==> src/rtl/dbb_outstanding_limiter.sv <==
// Outstanding-burst limiter between the DBB master and axi2mem: AW/AR register slices, read/write burst caps, AW-before-W gating.
// Optional stall statistics are compiled in with `define DBB_LIMIT_STATS_EN.
module dbb_outstanding_limiter #(
  parameter int ID_WIDTH   = 8,
  parameter int ADDR_WIDTH = 32,
  parameter int LEN_WIDTH  = 4,
  parameter int MAX_RD_OUT = 4,
  parameter int MAX_WR_OUT = 4
) (
  input  logic                              clk,
  input  logic                              rst,
  input  logic                              s_aw_valid,
  output logic                              s_aw_ready,
  input  logic [ADDR_WIDTH-1:0]             s_aw_addr,
  input  logic [ID_WIDTH-1:0]               s_aw_id,
  input  logic [LEN_WIDTH-1:0]              s_aw_len,
  input  logic                              s_ar_valid,
  output logic                              s_ar_ready,
  input  logic [ADDR_WIDTH-1:0]             s_ar_addr,
  input  logic [ID_WIDTH-1:0]               s_ar_id,
  input  logic [LEN_WIDTH-1:0]              s_ar_len,
  input  logic                              s_w_valid,
  output logic                              s_w_ready,
  input  logic                              s_w_last,
  output logic                              m_aw_valid,
  input  logic                              m_aw_ready,
  output logic [ADDR_WIDTH-1:0]             m_aw_addr,
  output logic [ID_WIDTH-1:0]               m_aw_id,
  output logic [LEN_WIDTH-1:0]              m_aw_len,
  output logic                              m_ar_valid,
  input  logic                              m_ar_ready,
  output logic [ADDR_WIDTH-1:0]             m_ar_addr,
  output logic [ID_WIDTH-1:0]               m_ar_id,
  output logic [LEN_WIDTH-1:0]              m_ar_len,
  output logic                              m_w_valid,
  input  logic                              m_w_ready,
  input  logic                              mon_r_valid,
  input  logic                              mon_r_ready,
  input  logic                              mon_r_last,
  input  logic                              mon_b_valid,
  input  logic                              mon_b_ready,
  output logic [$clog2(MAX_RD_OUT+1)-1:0]   rd_out_o,
  output logic [$clog2(MAX_WR_OUT+1)-1:0]   wr_out_o,
  output logic                              err_o,
  output logic [31:0]                       stat_rd_stall_o,
  output logic [31:0]                       stat_wr_stall_o
);
  localparam int CW_RD = $clog2(MAX_RD_OUT+1);
  localparam int CW_WR = $clog2(MAX_WR_OUT+1);

  logic                  ar_full_q, ar_full_d, aw_full_q, aw_full_d;
  logic [ADDR_WIDTH-1:0] ar_addr_q, ar_addr_d, aw_addr_q, aw_addr_d;
  logic [ID_WIDTH-1:0]   ar_id_q, ar_id_d, aw_id_q, aw_id_d;
  logic [LEN_WIDTH-1:0]  ar_len_q, ar_len_d, aw_len_q, aw_len_d;
  logic [CW_RD-1:0]      rd_out_q, rd_out_d;
  logic [CW_WR-1:0]      wr_out_q, wr_out_d, w_pend_q, w_pend_d;
  logic                  err_q, err_d;
  logic                  s_ar_hs, m_ar_hs, s_aw_hs, m_aw_hs, rd_ret, wr_ret, w_done;

  // Acceptance is gated by the registered counts, so a retirement only unblocks next cycle.
  assign s_ar_ready = (!ar_full_q || m_ar_ready) && (rd_out_q < CW_RD'(MAX_RD_OUT));
  assign s_aw_ready = (!aw_full_q || m_aw_ready) && (wr_out_q < CW_WR'(MAX_WR_OUT));
  assign s_ar_hs    = s_ar_valid && s_ar_ready;
  assign s_aw_hs    = s_aw_valid && s_aw_ready;
  assign m_ar_hs    = ar_full_q && m_ar_ready;
  assign m_aw_hs    = aw_full_q && m_aw_ready;
  assign rd_ret     = mon_r_valid && mon_r_ready && mon_r_last;
  assign wr_ret     = mon_b_valid && mon_b_ready;

  assign m_w_valid  = s_w_valid && (w_pend_q != '0);
  assign s_w_ready  = m_w_ready && (w_pend_q != '0);
  assign w_done     = m_w_valid && m_w_ready && s_w_last;

  always_comb begin
    ar_full_d = ar_full_q;
    ar_addr_d = ar_addr_q;
    ar_id_d   = ar_id_q;
    ar_len_d  = ar_len_q;
    aw_full_d = aw_full_q;
    aw_addr_d = aw_addr_q;
    aw_id_d   = aw_id_q;
    aw_len_d  = aw_len_q;
    if (s_ar_hs) begin
      ar_full_d = 1'b1;
      ar_addr_d = s_ar_addr;
      ar_id_d   = s_ar_id;
      ar_len_d  = s_ar_len;
    end else if (m_ar_hs) begin
      ar_full_d = 1'b0;
    end
    if (s_aw_hs) begin
      aw_full_d = 1'b1;
      aw_addr_d = s_aw_addr;
      aw_id_d   = s_aw_id;
      aw_len_d  = s_aw_len;
    end else if (m_aw_hs) begin
      aw_full_d = 1'b0;
    end
  end

  always_comb begin
    rd_out_d = rd_out_q;
    wr_out_d = wr_out_q;
    w_pend_d = w_pend_q;
    err_d    = err_q;
    // A retirement with nothing outstanding is a protocol error; the count holds at zero.
    if (rd_ret && rd_out_q == '0) err_d = 1'b1;
    if (wr_ret && wr_out_q == '0) err_d = 1'b1;
    if (s_ar_hs && !rd_ret) rd_out_d = rd_out_q + 1'b1;
    else if (!s_ar_hs && rd_ret && rd_out_q != '0) rd_out_d = rd_out_q - 1'b1;
    if (s_aw_hs && !wr_ret) wr_out_d = wr_out_q + 1'b1;
    else if (!s_aw_hs && wr_ret && wr_out_q != '0) wr_out_d = wr_out_q - 1'b1;
    if (m_aw_hs && !w_done) w_pend_d = w_pend_q + 1'b1;
    else if (!m_aw_hs && w_done) w_pend_d = w_pend_q - 1'b1;
  end

  always_ff @(posedge clk) begin
    if (rst) begin
      ar_full_q <= 1'b0;
      ar_addr_q <= '0;
      ar_id_q   <= '0;
      ar_len_q  <= '0;
      aw_full_q <= 1'b0;
      aw_addr_q <= '0;
      aw_id_q   <= '0;
      aw_len_q  <= '0;
      rd_out_q  <= '0;
      wr_out_q  <= '0;
      w_pend_q  <= '0;
      err_q     <= 1'b0;
    end else begin
      ar_full_q <= ar_full_d;
      ar_addr_q <= ar_addr_d;
      ar_id_q   <= ar_id_d;
      ar_len_q  <= ar_len_d;
      aw_full_q <= aw_full_d;
      aw_addr_q <= aw_addr_d;
      aw_id_q   <= aw_id_d;
      aw_len_q  <= aw_len_d;
      rd_out_q  <= rd_out_d;
      wr_out_q  <= wr_out_d;
      w_pend_q  <= w_pend_d;
      err_q     <= err_d;
    end
  end

  assign m_ar_valid = ar_full_q;
  assign m_ar_addr  = ar_addr_q;
  assign m_ar_id    = ar_id_q;
  assign m_ar_len   = ar_len_q;
  assign m_aw_valid = aw_full_q;
  assign m_aw_addr  = aw_addr_q;
  assign m_aw_id    = aw_id_q;
  assign m_aw_len   = aw_len_q;
  assign rd_out_o   = rd_out_q;
  assign wr_out_o   = wr_out_q;
  assign err_o      = err_q;

`ifdef DBB_LIMIT_STATS_EN
  logic [31:0] stat_rd_q, stat_rd_d, stat_wr_q, stat_wr_d;

  always_comb begin
    stat_rd_d = stat_rd_q;
    stat_wr_d = stat_wr_q;
    if (s_ar_valid && rd_out_q == CW_RD'(MAX_RD_OUT) && stat_rd_q != 32'hFFFF_FFFF)
      stat_rd_d = stat_rd_q + 32'd1;
    if (s_aw_valid && wr_out_q == CW_WR'(MAX_WR_OUT) && stat_wr_q != 32'hFFFF_FFFF)
      stat_wr_d = stat_wr_q + 32'd1;
  end

  always_ff @(posedge clk) begin
    if (rst) begin
      stat_rd_q <= '0;
      stat_wr_q <= '0;
    end else begin
      stat_rd_q <= stat_rd_d;
      stat_wr_q <= stat_wr_d;
    end
  end

  assign stat_rd_stall_o = stat_rd_q;
  assign stat_wr_stall_o = stat_wr_q;
`else
  assign stat_rd_stall_o = 32'd0;
  assign stat_wr_stall_o = 32'd0;
`endif
endmodule
==> config.mk <==
export PLATFORM = asap7
export DESIGN_NAME = dbb_outstanding_limiter
export DESIGN_NICKNAME = d
export VERILOG_FILES = /design/src/rtl/dbb_outstanding_limiter.sv
export SDC_FILE = /design/constraint.sdc
export NUM_CORES = 1
export LEC_CHECK = 0
export BUFFER_PORTS_ARGS = -buffer_cell BUFx4_ASAP7_75t_R
export CAP_MARGIN = 20
export CELL_PAD_IN_SITES_DETAIL_PLACEMENT = 2
export CELL_PAD_IN_SITES_GLOBAL_PLACEMENT = 2
export CORE_MARGIN = 0.5
export CORE_UTILIZATION = 28
export CORNER = BC
export CTS_BUF_LIST = BUFx4_ASAP7_75t_R BUFx8_ASAP7_75t_R
export DETAILED_ROUTE_END_ITERATION = 10
export GPL_TIMING_DRIVEN = 1
export PLACE_DENSITY = 0.84
export SLEW_MARGIN = 5
export SYNTH_ARGS = -nofsm -noshare
export SYNTH_HDL_FRONTEND = slang
export SYNTH_SLANG_ARGS = --single-unit
export TNS_END_PERCENT = 10
==> constraint.sdc <==
# times in ps, capacitances in fF
create_clock -name clk -period 270 [get_ports clk]
set_input_delay 40.5 -clock clk [delete_from_list [all_inputs] [get_ports clk]]
set_output_delay 40.5 -clock clk [all_outputs]
set_load 2 [all_outputs]
# [Yosys cells after proc, flatten, opt, wreduce, memory -nomap -nowiden]
# Index checks and enable logic that the tools add are counted.
[classes] addsub=6 order_cmp=2 n_mux=12 n_reduce_logical=44
[ops] op="$logic_and A1 B1 Y1" count=23
[ops] op="$mux W3" count=6
[ops] op="$reduce_bool A2 Y1" count=6
[ops] op="$add A3 B1 Y3 const B" count=3
[ops] op="$reduce_bool A3 Y1" count=3
[ops] op="$sub A3 B1 Y3 const B" count=3
[ops] op="$logic_not A1 Y1" count=8
[ops] op="$logic_not A3 Y1" count=2
[ops] op="$lt A3 B3 Y1 const B" count=2
[ops] op="$mux W1" count=6
[ops] op="$logic_or A1 B1 Y1" count=2
[word_totals] register_bits=100 out_inout_bits=165 word_cells=76

# [Depth between registers and ports, before layout]
# Gate-level depths: netlist (run 1).
[depth] ltp_word=9 ltp_mapped=8

# [Worst setup path after synthesis (run 1)]
# OpenSTA, ideal clock, no wires.
[synth_timing] path_type="register -> register" from="register w_pend_q[1]" to="register w_pend_q[2]" arrival_time_ps=187.4 required_ps=254.9 slack_ps=67.5 path_stages_with_launch=9 n_path_buf=0 synth_period_minus_slack_ps=202.5 path_cell_list="DFFHQNx1 -> NAND3x1 -> AND4x2 -> OR3x1 -> FAx1 -> OA21x2 -> NAND2x1 -> AND4x1 -> AO21x1"
[synth_via] elab_chain_cells=7 word_cells_on_any_way=12 classes_between="2 x add/sub; 2 x mux; 8 x reduce/logical"
[synth_rtl] item="from (decl)" line_no="56" source="logic [CW_WR-1:0] wr_out_q, wr_out_d, w_pend_q, w_pend_d;"
[synth_rtl] item="from (signal assigned)" line_no="142" source="w_pend_q <= w_pend_d;"
[synth_rtl] item="branches (longest 7 deep; another with $sub A3 B1 Y3)"
# Several ways; the timed one is not identified. The select of a mux whose other input is x is not followed.
# A chain may end at the register's enable or synchronous reset.

# [Worst setup path in the final report (run 1)]
[layout_timing] from="register wr_out_q[2], in the netlist wr_out_o[2]" to="register wr_out_q[1], in the netlist wr_out_o[1]"
[layout_via] elab_chain_cells=7 word_cells_on_any_way=10 classes_between="1 x order compare; 1 x mux; 8 x reduce/logical"
[layout_rtl] item="from (decl)" line_no="56"
[layout_rtl] item="from (signal assigned)" line_no="141" source="wr_out_q <= wr_out_d;"
[layout_rtl] item="$lt A3 B3 Y1" line_no="62" source="assign s_aw_ready = (!aw_full_q || m_aw_ready) && (wr_out_q < CW_WR'(MAX_WR_OUT));"
[layout_rtl] item="$logic_and A1 B1 Y1" line_no="62"
[layout_rtl] item="$logic_and A1 B1 Y1" line_no="64" source="assign s_aw_hs = s_aw_valid && s_aw_ready;"
[layout_rtl] item="$logic_not A1 Y1" line_no="112" source="else if (!s_aw_hs && wr_ret && wr_out_q != '0) wr_out_d = wr_out_q - 1'b1;"
[layout_rtl] item="$logic_and A1 B1 Y1 (2 in series)" line_no="112"
[layout_rtl] item="$reduce_bool A2 Y1 (no source line)"
# Several ways; a longest one is shown, not always the timed one.

==> out/summary.json, run 1 <==
{
  "run_status": {"value": "finished, final reports clean"},
  "cp-end-kind": {"value": "flip-flop"},
  "report.power.total": {"value": 1590, "unit": "uW"},
  "die_area": {"value": 268, "unit": "sq um"},
  "cp-start-kind": {"value": "flip-flop"},
  "placement.setup.worst_slack": {"value": 50.2, "unit": "ps"},
  "synth.top_cells.by_area": {"value": "DFFHQNx1 (44%), OA211x2 (16%), OR2x2 (12%)"},
  "iteration_0_drc_markers": {"value": 72},
  "worstSetupPathType": {"value": "flip-flop to flip-flop"},
  "tightest_slew": {"value": 88.8, "unit": "ps"},
  "power.density": {"value": 18000, "unit": "nW/um^2"},
  "netlist_instances": {"value": 536},
  "cp_max_fo": {"value": 15},
  "slowest_cell_on_the_critical_path": {"value": "OA211x2"},
  "swShare": {"value": 29.5, "unit": "%"},
  "holdPathEnd": {"value": "wr_out_o[2]"},
  "cts.path.max_buffers": {"value": 2},
  "m3_layer_wire_length_in_the_routed_design": {"value": 683, "unit": "um"},
  "setup.reg_to_reg.worst_slack": {"value": 59, "unit": "ps"},
  "ys_warn_count": {"value": 1},
  "synth-async-reset-ratio": {"value": 0, "unit": "%"},
  "postSynthRegisterBits": {"value": 100},
  "viasPerCell": {"value": 5.74},
  "timing_hold_violations_final": {"value": 0},
  "power_frac_clock": {"value": 20.0, "unit": "%"},
  "yosysTopAreaCell": {"value": "DFFHQNx1"},
  "placement.io_buffers": {"value": 202},
  "synth_xor_xnor_area_share": {"value": 1.50, "unit": "%"},
  "worstReg2RegStart": {"value": "wr_out_o[2]"},
  "synth_area_per_cell": {"value": 0.124, "unit": "sq um"},
  "pin_count_of_the_biggest_net_entering_global_routing": {"value": 46},
  "postPlaceCellArea": {"value": 86.4, "unit": "sq um"},
  "synth.yosys.seq_area_share": {"value": 44.0, "unit": "%"},
  "cts_repair_resize_count": {"value": 0},
  "share_of_final_layout_standard_cells_stronger_than_drive_strength_1": {"value": 59.1, "unit": "%"},
  "cts_tree": {"value": "built"},
  "period_minus_slack": {"value": 211, "unit": "ps"},
  "postRouteWirelength": {"value": 1.65, "unit": "mm"},
  "critPathBufInv": {"value": 0},
  "cts.reportedPaths.clkPinSlew": {"value": 23, "unit": "ps"},
  "gp_congestion": {"value": 0.530},
  "core": {"value": 232, "unit": "sq um"},
  "clk_latency": {"value": 50, "unit": "ps"},
  "num_vias": {"value": 4856},
  "max_slew_margin": {"value": 72.3, "unit": "%"},
  "finalNetCount": {"value": 834},
  "synth-compound-area-share": {"value": 18.2, "unit": "%"},
  "dr.pass1.iters": {"value": 3},
  "p_leak": {"value": 0.0566, "unit": "uW"},
  "core.rowCount": {"value": 56},
  "post_synth_cell_types": {"value": 28},
  "path_cells": {"value": "OA211x2 -> NAND2x1 -> FAx1 -> OAI22x1 -> AND2x2"},
  "track_usage": {"value": 7.44, "unit": "%"},
  "arrival": {"value": 253, "unit": "ps"},
  "power.ir.vdd_worst": {"value": 0.00311, "unit": "V"},
  "ff2ff_path_depth": {"value": 5},
  "timing.hold.worst_path_depth": {"value": 3},
  "clock-sinks": {"value": 100},
  "tritoncts.num_buffers": {"value": 9},
  "synthesis.area": {"value": 66.3, "unit": "sq um"},
  "hold_class": {"value": "primary input to flip-flop"},
  "rsz0062_at_grt": {"value": "false"},
  "critical-path-top-delay-family": {"value": "compound AO/OA/AOI/OAI gates"},
  "path_depth": {"value": 5},
  "fin_skew": {"value": 3.59, "unit": "ps"},
  "timing.final.ws_setup": {"value": 58.6, "unit": "ps"},
  "combinational_family_with_the_most_area_after_synthesis": {"value": "compound AO/OA/AOI/OAI gates"},
  "min_period_over_period": {"value": 78.3, "unit": "%"},
  "detail_route.wirelength.m2": {"value": 646, "unit": "um"},
  "post_drt_wl_per_cell": {"value": 1.95, "unit": "um"},
  "comb_power_share": {"value": 37.1, "unit": "%"},
  "timing.setup.tns": {"value": 0, "unit": "ps"},
  "drv_cap": {"value": 0},
  "cts-htree-levels": {"value": 3},
  "yosys.area.top_type_share": {"value": 44.0, "unit": "%"},
  "n_antenna_cell": {"value": 0},
  "drt_drc": {"value": 0},
  "seq_power_share": {"value": 42.9, "unit": "%"},
  "ys_dominant_reg_cell": {"value": "DFFHQNx1"},
  "p_int": {"value": 1120, "unit": "uW"},
  "global_route.overflow_total": {"value": 0},
  "height_of_the_chip": {"value": 16.4, "unit": "um"},
  "timing.rr.end": {"value": "wr_out_o[1]"},
  "power_switching": {"value": 470, "unit": "uW"},
  "place.detailed.hpwl": {"value": 1.28, "unit": "mm"},
  "via_count_of_the_first_global_routing_pass": {"value": 5053},
  "final_number_of_max_transition_violations": {"value": 0},
  "area.growth.synth_to_final": {"value": 33.3, "unit": "%"},
  "detailroute.wirelength.m4": {"value": 186, "unit": "um"},
  "worstPathRequired": {"value": 311, "unit": "ps"},
  "setup_viol_count_final": {"value": 0},
  "yosys.area_share.adder": {"value": 0.924, "unit": "%"},
  "crit_path_max_incr_delay": {"value": 49, "unit": "ps"},
  "chipWidth": {"value": 16.4, "unit": "um"},
  "post_synth_and_or_nand_nor_area_fraction": {"value": 17.1, "unit": "%"},
  "final_design_instance_area_without_fill": {"value": 88.3, "unit": "sq um"},
  "route.antenna.remaining_nets": {"value": 0},
  "pin_count": {"value": 267},
  "max_freq": {"value": 4730, "unit": "MHz"},
  "hold_path.startpoint": {"value": "rst"},
  "start_util": {"value": 28.6, "unit": "%"},
  "clock_tree.root_cell": {"value": "BUFx4"},
  "first_pass_grt_wire_length": {"value": 2.52, "unit": "mm"}
}
cells in the mapped netlist, types with 2 or more instances:
cell / instances
AO21x1: 2
NAND2x2: 2
XNOR2x1: 2
NOR2x1: 3
INVx2: 2
AND2x2: 11
NAND2x1: 6
BUFx2: 82
BUFx6f: 10
FAx1: 3
XNOR2x2: 4
NAND3x1: 2
AOI21x1: 2
AND3x1: 4
OA21x2: 5
OA211x2: 91
OR2x2: 88
DFFHQNx1: 100
INVx1: 103
OR3x1: 5
OAI22x1: 2
cell usage in the layout (no fill, tap or decap), types with 2 or more instances in the layout:
master,instances
AO21x1,2
OA211x2,91
AND2x2,11
NAND2x2,2
AOI21x1,2
OR3x1,5
INVx1,102
INVx4,2
FAx1,3
NAND2x1,6
BUFx4,212
OR2x2,88
BUFx6f,4
XNOR2x1,2
NAND3x1,2
INVx2,4
BUFx3,4
OA21x2,5
DFFHQNx1,100
TIELOx1,64
AND3x1,4
XNOR2x2,4
NOR2x1,3
OAI22x1,2
cell type report:
type                       instances  area (sq um)
fill                            1456           144
clock inverter                     5         0.627
sequential                       100          29.2
timing repair buffer             211          21.6
multi-input combinational        238          25.0
tie                               64          2.80
inverter                         105          4.64
tap                              112          3.27
clock buffer                      11          1.20
routing by layer:
layer / vias up / GRT usage, % / share of wire (%)
M7: - / 0 / 0
M6: 0 / 0 / 0
M5: 0 / 3.52 / 8.0
M4: 147 / 4.01 / 11
M3: 343 / 13.1 / 41
M2: 2423 / 16.3 / 39
M1: 1943 / - / -
worst reg2reg max path, stage delays in order (launching register included):
cell and delay [ps]:
DFFHQNx1 48, OA211x2 49, NAND2x1 29, FAx1 44, OAI22x1 16, AND2x2 17
worst max path at each step:
| stage | start | end | slack (ps) |
|---|---|---|---|
| final | wr_out_o[2] | wr_out_o[1] | 59 |
| after global routing | wr_out_o[2] | wr_out_o[1] | 50 |
| after CTS | wr_out_o[2] | wr_out_o[1] | 58 |
| after detailed placement | s_aw_valid | wr_out_o[1] | 50 |
| after global placement | s_aw_valid | wr_out_o[1] | 54 |
| after floorplan | w_pend_q[1] | w_pend_q[2] | 67 |
power by group through the flow:
stage                     logic, uW  clock network [uW]  registers [uW]
final                           591                 318             683
after global placement          592                   0             705
after detailed placement        595                   0             706
after CTS                       597                 328             684
after floorplan                 418                   0             703
after global routing            620                 344             687
kinds of logic (layout without fill, tap and decap cells):
group	after synthesis	after routing
AOI/OAI and AO/OA	104	104
xor gates and xnor gates	6	6
adders and majority gates	3	3
buffers and inverters	197	332
DFF	100	100
other	1	64
and+or+nand+nor	125	125
timing repair:
action / CTS / global route
hold buffers: 1 / 0
hold endpoints to repair: 2 / 0
setup buffers: 0 / 0
through the flow:
stage | cells | hold slack [ps] | utilization (%)
after floorplan | 599 | 35.2 | -
after global placement | 829 | 47.4 | 37.3
after detailed placement | 829 | 46.6 | 37.3
after CTS | 846 | 10.2 | 38.1
after global routing | 846 | 8.62 | 38.1
final | 846 | 12.8 | 38.1
sequential cells by signal, indices dropped and copies added, names as in the netlist:
name	cells
m_aw_id	8
m_ar_id	8
m_ar_len	4
w_pend_q	3
err_o	1
m_aw_len	4
m_aw_addr	32
m_ar_valid	1
m_aw_valid	1
m_ar_addr	32
wr_out_o	3
rd_out_o	3
(Power assumes the default switching activity.)
==> inputs of run 2 (changes only) <==
--- a/config.mk
+++ b/config.mk
@@ -10,12 +10,12 @@
 export CELL_PAD_IN_SITES_DETAIL_PLACEMENT = 2
 export CELL_PAD_IN_SITES_GLOBAL_PLACEMENT = 2
 export CORE_MARGIN = 0.5
-export CORE_UTILIZATION = 28
+export CORE_UTILIZATION = 25
 export CORNER = BC
 export CTS_BUF_LIST = BUFx4_ASAP7_75t_R BUFx8_ASAP7_75t_R
 export DETAILED_ROUTE_END_ITERATION = 10
 export GPL_TIMING_DRIVEN = 1
-export PLACE_DENSITY = 0.84
+export PLACE_DENSITY = 0.8
 export SLEW_MARGIN = 5
 export SYNTH_ARGS = -nofsm -noshare
 export SYNTH_HDL_FRONTEND = slang
==> constraint.sdc (replaced) <==
# times in ps, capacitances in fF
create_clock -name clk -period 180 [get_ports clk]
set_input_delay 27 -clock clk [delete_from_list [all_inputs] [get_ports clk]]
set_output_delay 27 -clock clk [all_outputs]
set_load 2 [all_outputs]
==> out/summary.json, run 2 (same netlist as run 1, synthesis figures left out) <==
{
  "cts.reportedPaths.clkPinSlew": {"value": 24, "unit": "ps", "change": "about the same"},
  "chipWidth": {"value": 17.3, "unit": "um", "change": "+5.5%"},
  "pin_count": {"value": 267, "change": "unchanged"},
  "cp_max_fo": {"value": 2, "change": "-13"},
  "clock-sinks": {"value": 100, "change": "unchanged"},
  "hold_class": {"value": "primary input to flip-flop"},
  "place.detailed.hpwl": {"value": 1.32, "unit": "mm", "change": "+2.8%"},
  "placement.io_buffers": {"value": 202, "change": "unchanged"},
  "cts.path.max_buffers": {"value": 2, "change": "unchanged"},
  "timing.rr.end": {"value": "w_pend_q[2]"},
  "drv_cap": {"value": 0, "change": "unchanged"},
  "path_cells": {"value": "NAND3x1 -> AND4x2 -> OR3x1 -> FAx1 -> OA21x2 -> NAND2x1 -> AND4x1 -> AO21x1"},
  "critPathCapture": {"value": "w_pend_q[2]"},
  "num-fill-cells": {"value": 1608, "change": "+10%"},
  "path_depth": {"value": 8, "change": "+3"},
  "track_usage": {"value": 7.81, "unit": "%", "change": "+0.37 points"},
  "final_number_of_max_transition_violations": {"value": 0, "change": "unchanged"},
  "via_count_of_the_first_global_routing_pass": {"value": 5765, "change": "+14%"},
  "core.rowCount": {"value": 60, "change": "+7.1%"},
  "iteration_0_drc_markers": {"value": 58, "change": "-19%"},
  "drt_drc": {"value": 0, "change": "unchanged"},
  "globalRoute.busiestLayer": {"value": "M2"},
  "num_vias": {"value": 5478, "change": "+13%"},
  "fin_util": {"value": 36.9, "unit": "%", "change": "-1.2 points"},
  "viasPerCell": {"value": 5.71, "change": "-0.59%"},
  "p_leak": {"value": 0.0627, "unit": "uW", "change": "+11%"},
  "setup_viol_count_final": {"value": 4, "change": "+4"},
  "clk_latency": {"value": 50, "unit": "ps", "change": "about the same"},
  "critical-path-top-delay-family": {"value": "simple AND/OR/NAND/NOR gates"},
  "cp-start-kind": {"value": "flip-flop"},
  "core": {"value": 262, "unit": "sq um", "change": "+13%"},
  "run_status": {"value": "finished, violations left"},
  "report.power.total": {"value": 2460, "unit": "uW", "change": "+55%"},
  "power.density": {"value": 25400, "unit": "nW/um^2", "change": "+41%"},
  "setup.reg_to_reg.worst_slack": {"value": -8, "unit": "ps", "change": "-67 ps"},
  "violated_checks": {"value": "setup timing"},
  "timing.hold.worst_path_depth": {"value": 3, "change": "unchanged"},
  "global_route.overflow_total": {"value": 0, "change": "unchanged"},
  "die_area": {"value": 299, "unit": "sq um", "change": "+11%"},
  "finalNetCount": {"value": 941, "change": "+13%"},
  "placement.setup.worst_slack": {"value": -12.4, "unit": "ps", "change": "-62.6 ps"},
  "tightest_slew": {"value": 59.5, "unit": "ps", "change": "-29.3 ps"},
  "groute.layer.m3.usage": {"value": 15.6, "unit": "%", "change": "+2.5 points"},
  "grt.m4_usage": {"value": 3.39, "unit": "%", "change": "-0.62 points"},
  "layout_commonest_cell": {"value": "BUFx4"},
  "final_cell_mix": {"value": "BUFx4 (209), INVx1 (102), DFFHQNx1 (100), OA211x2 (91), BUFx2 (90)"},
  "numPlacedInstances": {"value": 855, "change": "+3.1%"},
  "cts-htree-levels": {"value": 3, "change": "unchanged"},
  "worstSetupPathType": {"value": "flip-flop to flip-flop"},
  "timing.setup.tns": {"value": -16.8, "unit": "ps", "change": "-16.8 ps"},
  "period_minus_slack": {"value": 188, "unit": "ps", "change": "-23.3 ps"},
  "max_slew_margin": {"value": 81.4, "unit": "%", "change": "+9.1 points"},
  "clock_tree.root_cell": {"value": "BUFx4"},
  "postRouteWirelength": {"value": 1.90, "unit": "mm", "change": "+15%"},
  "first_pass_grt_wire_length": {"value": 2.97, "unit": "mm", "change": "+18%"},
  "cts_tree": {"value": "built"},
  "timing_hold_violations_final": {"value": 0, "change": "unchanged"},
  "rsz0062_at_grt": {"value": "true"},
  "dr.pass1.iters": {"value": 3, "change": "unchanged"},
  "timing.final.ws_setup": {"value": -8.15, "unit": "ps", "change": "-66.7 ps"},
  "finalNonFillerCells": {"value": 960, "change": "+13%"},
  "fin_skew": {"value": 3.76, "unit": "ps", "change": "+0.165 ps"},
  "critPathBufInv": {"value": 0, "change": "unchanged"},
  "power.ir.vdd_worst": {"value": 0.00658, "unit": "V", "change": "+110%"},
  "slowest_cell_on_the_critical_path": {"value": "DFFHQNx1"},
  "grt_util_m2": {"value": 16.2, "unit": "%", "change": "-0.058 points"},
  "worstReg2RegStart": {"value": "w_pend_q[0]"},
  "crit_path_max_incr_delay": {"value": 44, "unit": "ps", "change": "-5 ps"},
  "worstSetupStartpoint": {"value": "w_pend_q[0]"},
  "tritoncts.num_buffers": {"value": 9, "change": "unchanged"},
  "ff2ff_path_depth": {"value": 8, "change": "+3"},
  "start_util": {"value": 25.2, "unit": "%", "change": "-3.3 points"},
  "route.antenna.remaining_nets": {"value": 0, "change": "unchanged"},
  "pin_count_of_the_biggest_net_entering_global_routing": {"value": 32, "change": "-30%"},
  "n_antenna_cell": {"value": 0, "change": "unchanged"},
  "area.growth.synth_to_final": {"value": 46.2, "unit": "%"},
  "gp_congestion": {"value": 0.538, "change": "+1.6%"},
  "postCtsSetupBuffers": {"value": 0, "change": "unchanged"},
  "cp-end-kind": {"value": "flip-flop"},
  "height_of_the_chip": {"value": 17.3, "unit": "um", "change": "+5.5%"},
  "post_drt_wl_per_cell": {"value": 1.98, "unit": "um", "change": "+1.5%"},
  "arrival": {"value": 230, "unit": "ps", "change": "-23 ps"},
  "min_period_over_period": {"value": 105, "unit": "%", "change": "+26 points"},
  "max_freq": {"value": 5310, "unit": "MHz", "change": "+12%"},
  "share_of_final_layout_standard_cells_stronger_than_drive_strength_1": {"value": 64.4, "unit": "%", "change": "+5.3 points"},
  "worstPathRequired": {"value": 222, "unit": "ps", "change": "-89 ps"}
}
==> run 2: cell types whose count changed in the layout (fill, tap and decap cells not counted), sizes merged <==
cell,previous run,this run
CKINVDC,1,0
BUF,222,329
==> run 2: final cells by class <==
class | count | area (sq um) | area share (%)
timing repair buffer | 318 | 30.1 | 31.1
sequential | 100 | 29.2 | 30.1
multi-input combinational | 238 | 25.2 | 26.0
inverter | 105 | 4.65 | 4.80
tap | 120 | 3.50 | 3.61
tie | 64 | 2.80 | 2.89
clock buffer | 11 | 1.20 | 1.23
clock inverter | 4 | 0.306 | 0.316
==> run 2: tightest hold or removal path, stage by stage <==
cell and delay, ps:
BUFx4 16, NOR2x2 9, OA21x2 16
==> run 2: worst min-delay path by stage <==
stage | startpoint | end
floorplan | rst | rd_out_o[2]
detailed placement | rst | wr_out_o[2]
finish | m_ar_ready | m_ar_valid
global placement | rst | wr_out_o[2]
CTS | m_ar_ready | m_ar_valid
global route | m_ar_ready | m_ar_valid
==> run 2: what timing repair did <==
action	CTS	global route
setup endpoints to repair	4	6
hold buffers	90	0
gates cloned	0	0
hold endpoints to repair	90	0
gates resized for setup	6	3
pin swaps	2	3
==> run 2: report_power, final <==
group          total, uW  internal (uW)  leakage [uW]  switching (uW)
registers           1020            986        0.0161            35.9
clock network        462            170       0.00113             292
logic                980            583        0.0455             397
total               2460           1740        0.0627             725
==> run 2: layer usage <==
layer / wire length (um) / vias up / part of all wire [%]
M3: 884 / 375 / 47
M5: 108 / 0 / 5.7
M4: 180 / 147 / 9.5
M6: 0 / 0 / 0
M2: 727 / 2801 / 38
M1: - / 2155 / -
M7: 0 / - / 0
==> run 2: per-stage QoR <==
step	hold WS [ps]	instance area, sq um
after floorplan	21.7	69.0
after global placement	42.0	88.5
after detailed placement	42.3	88.5
after CTS	2.98	96.8
after global routing	1.63	96.9
final	4.44	96.9
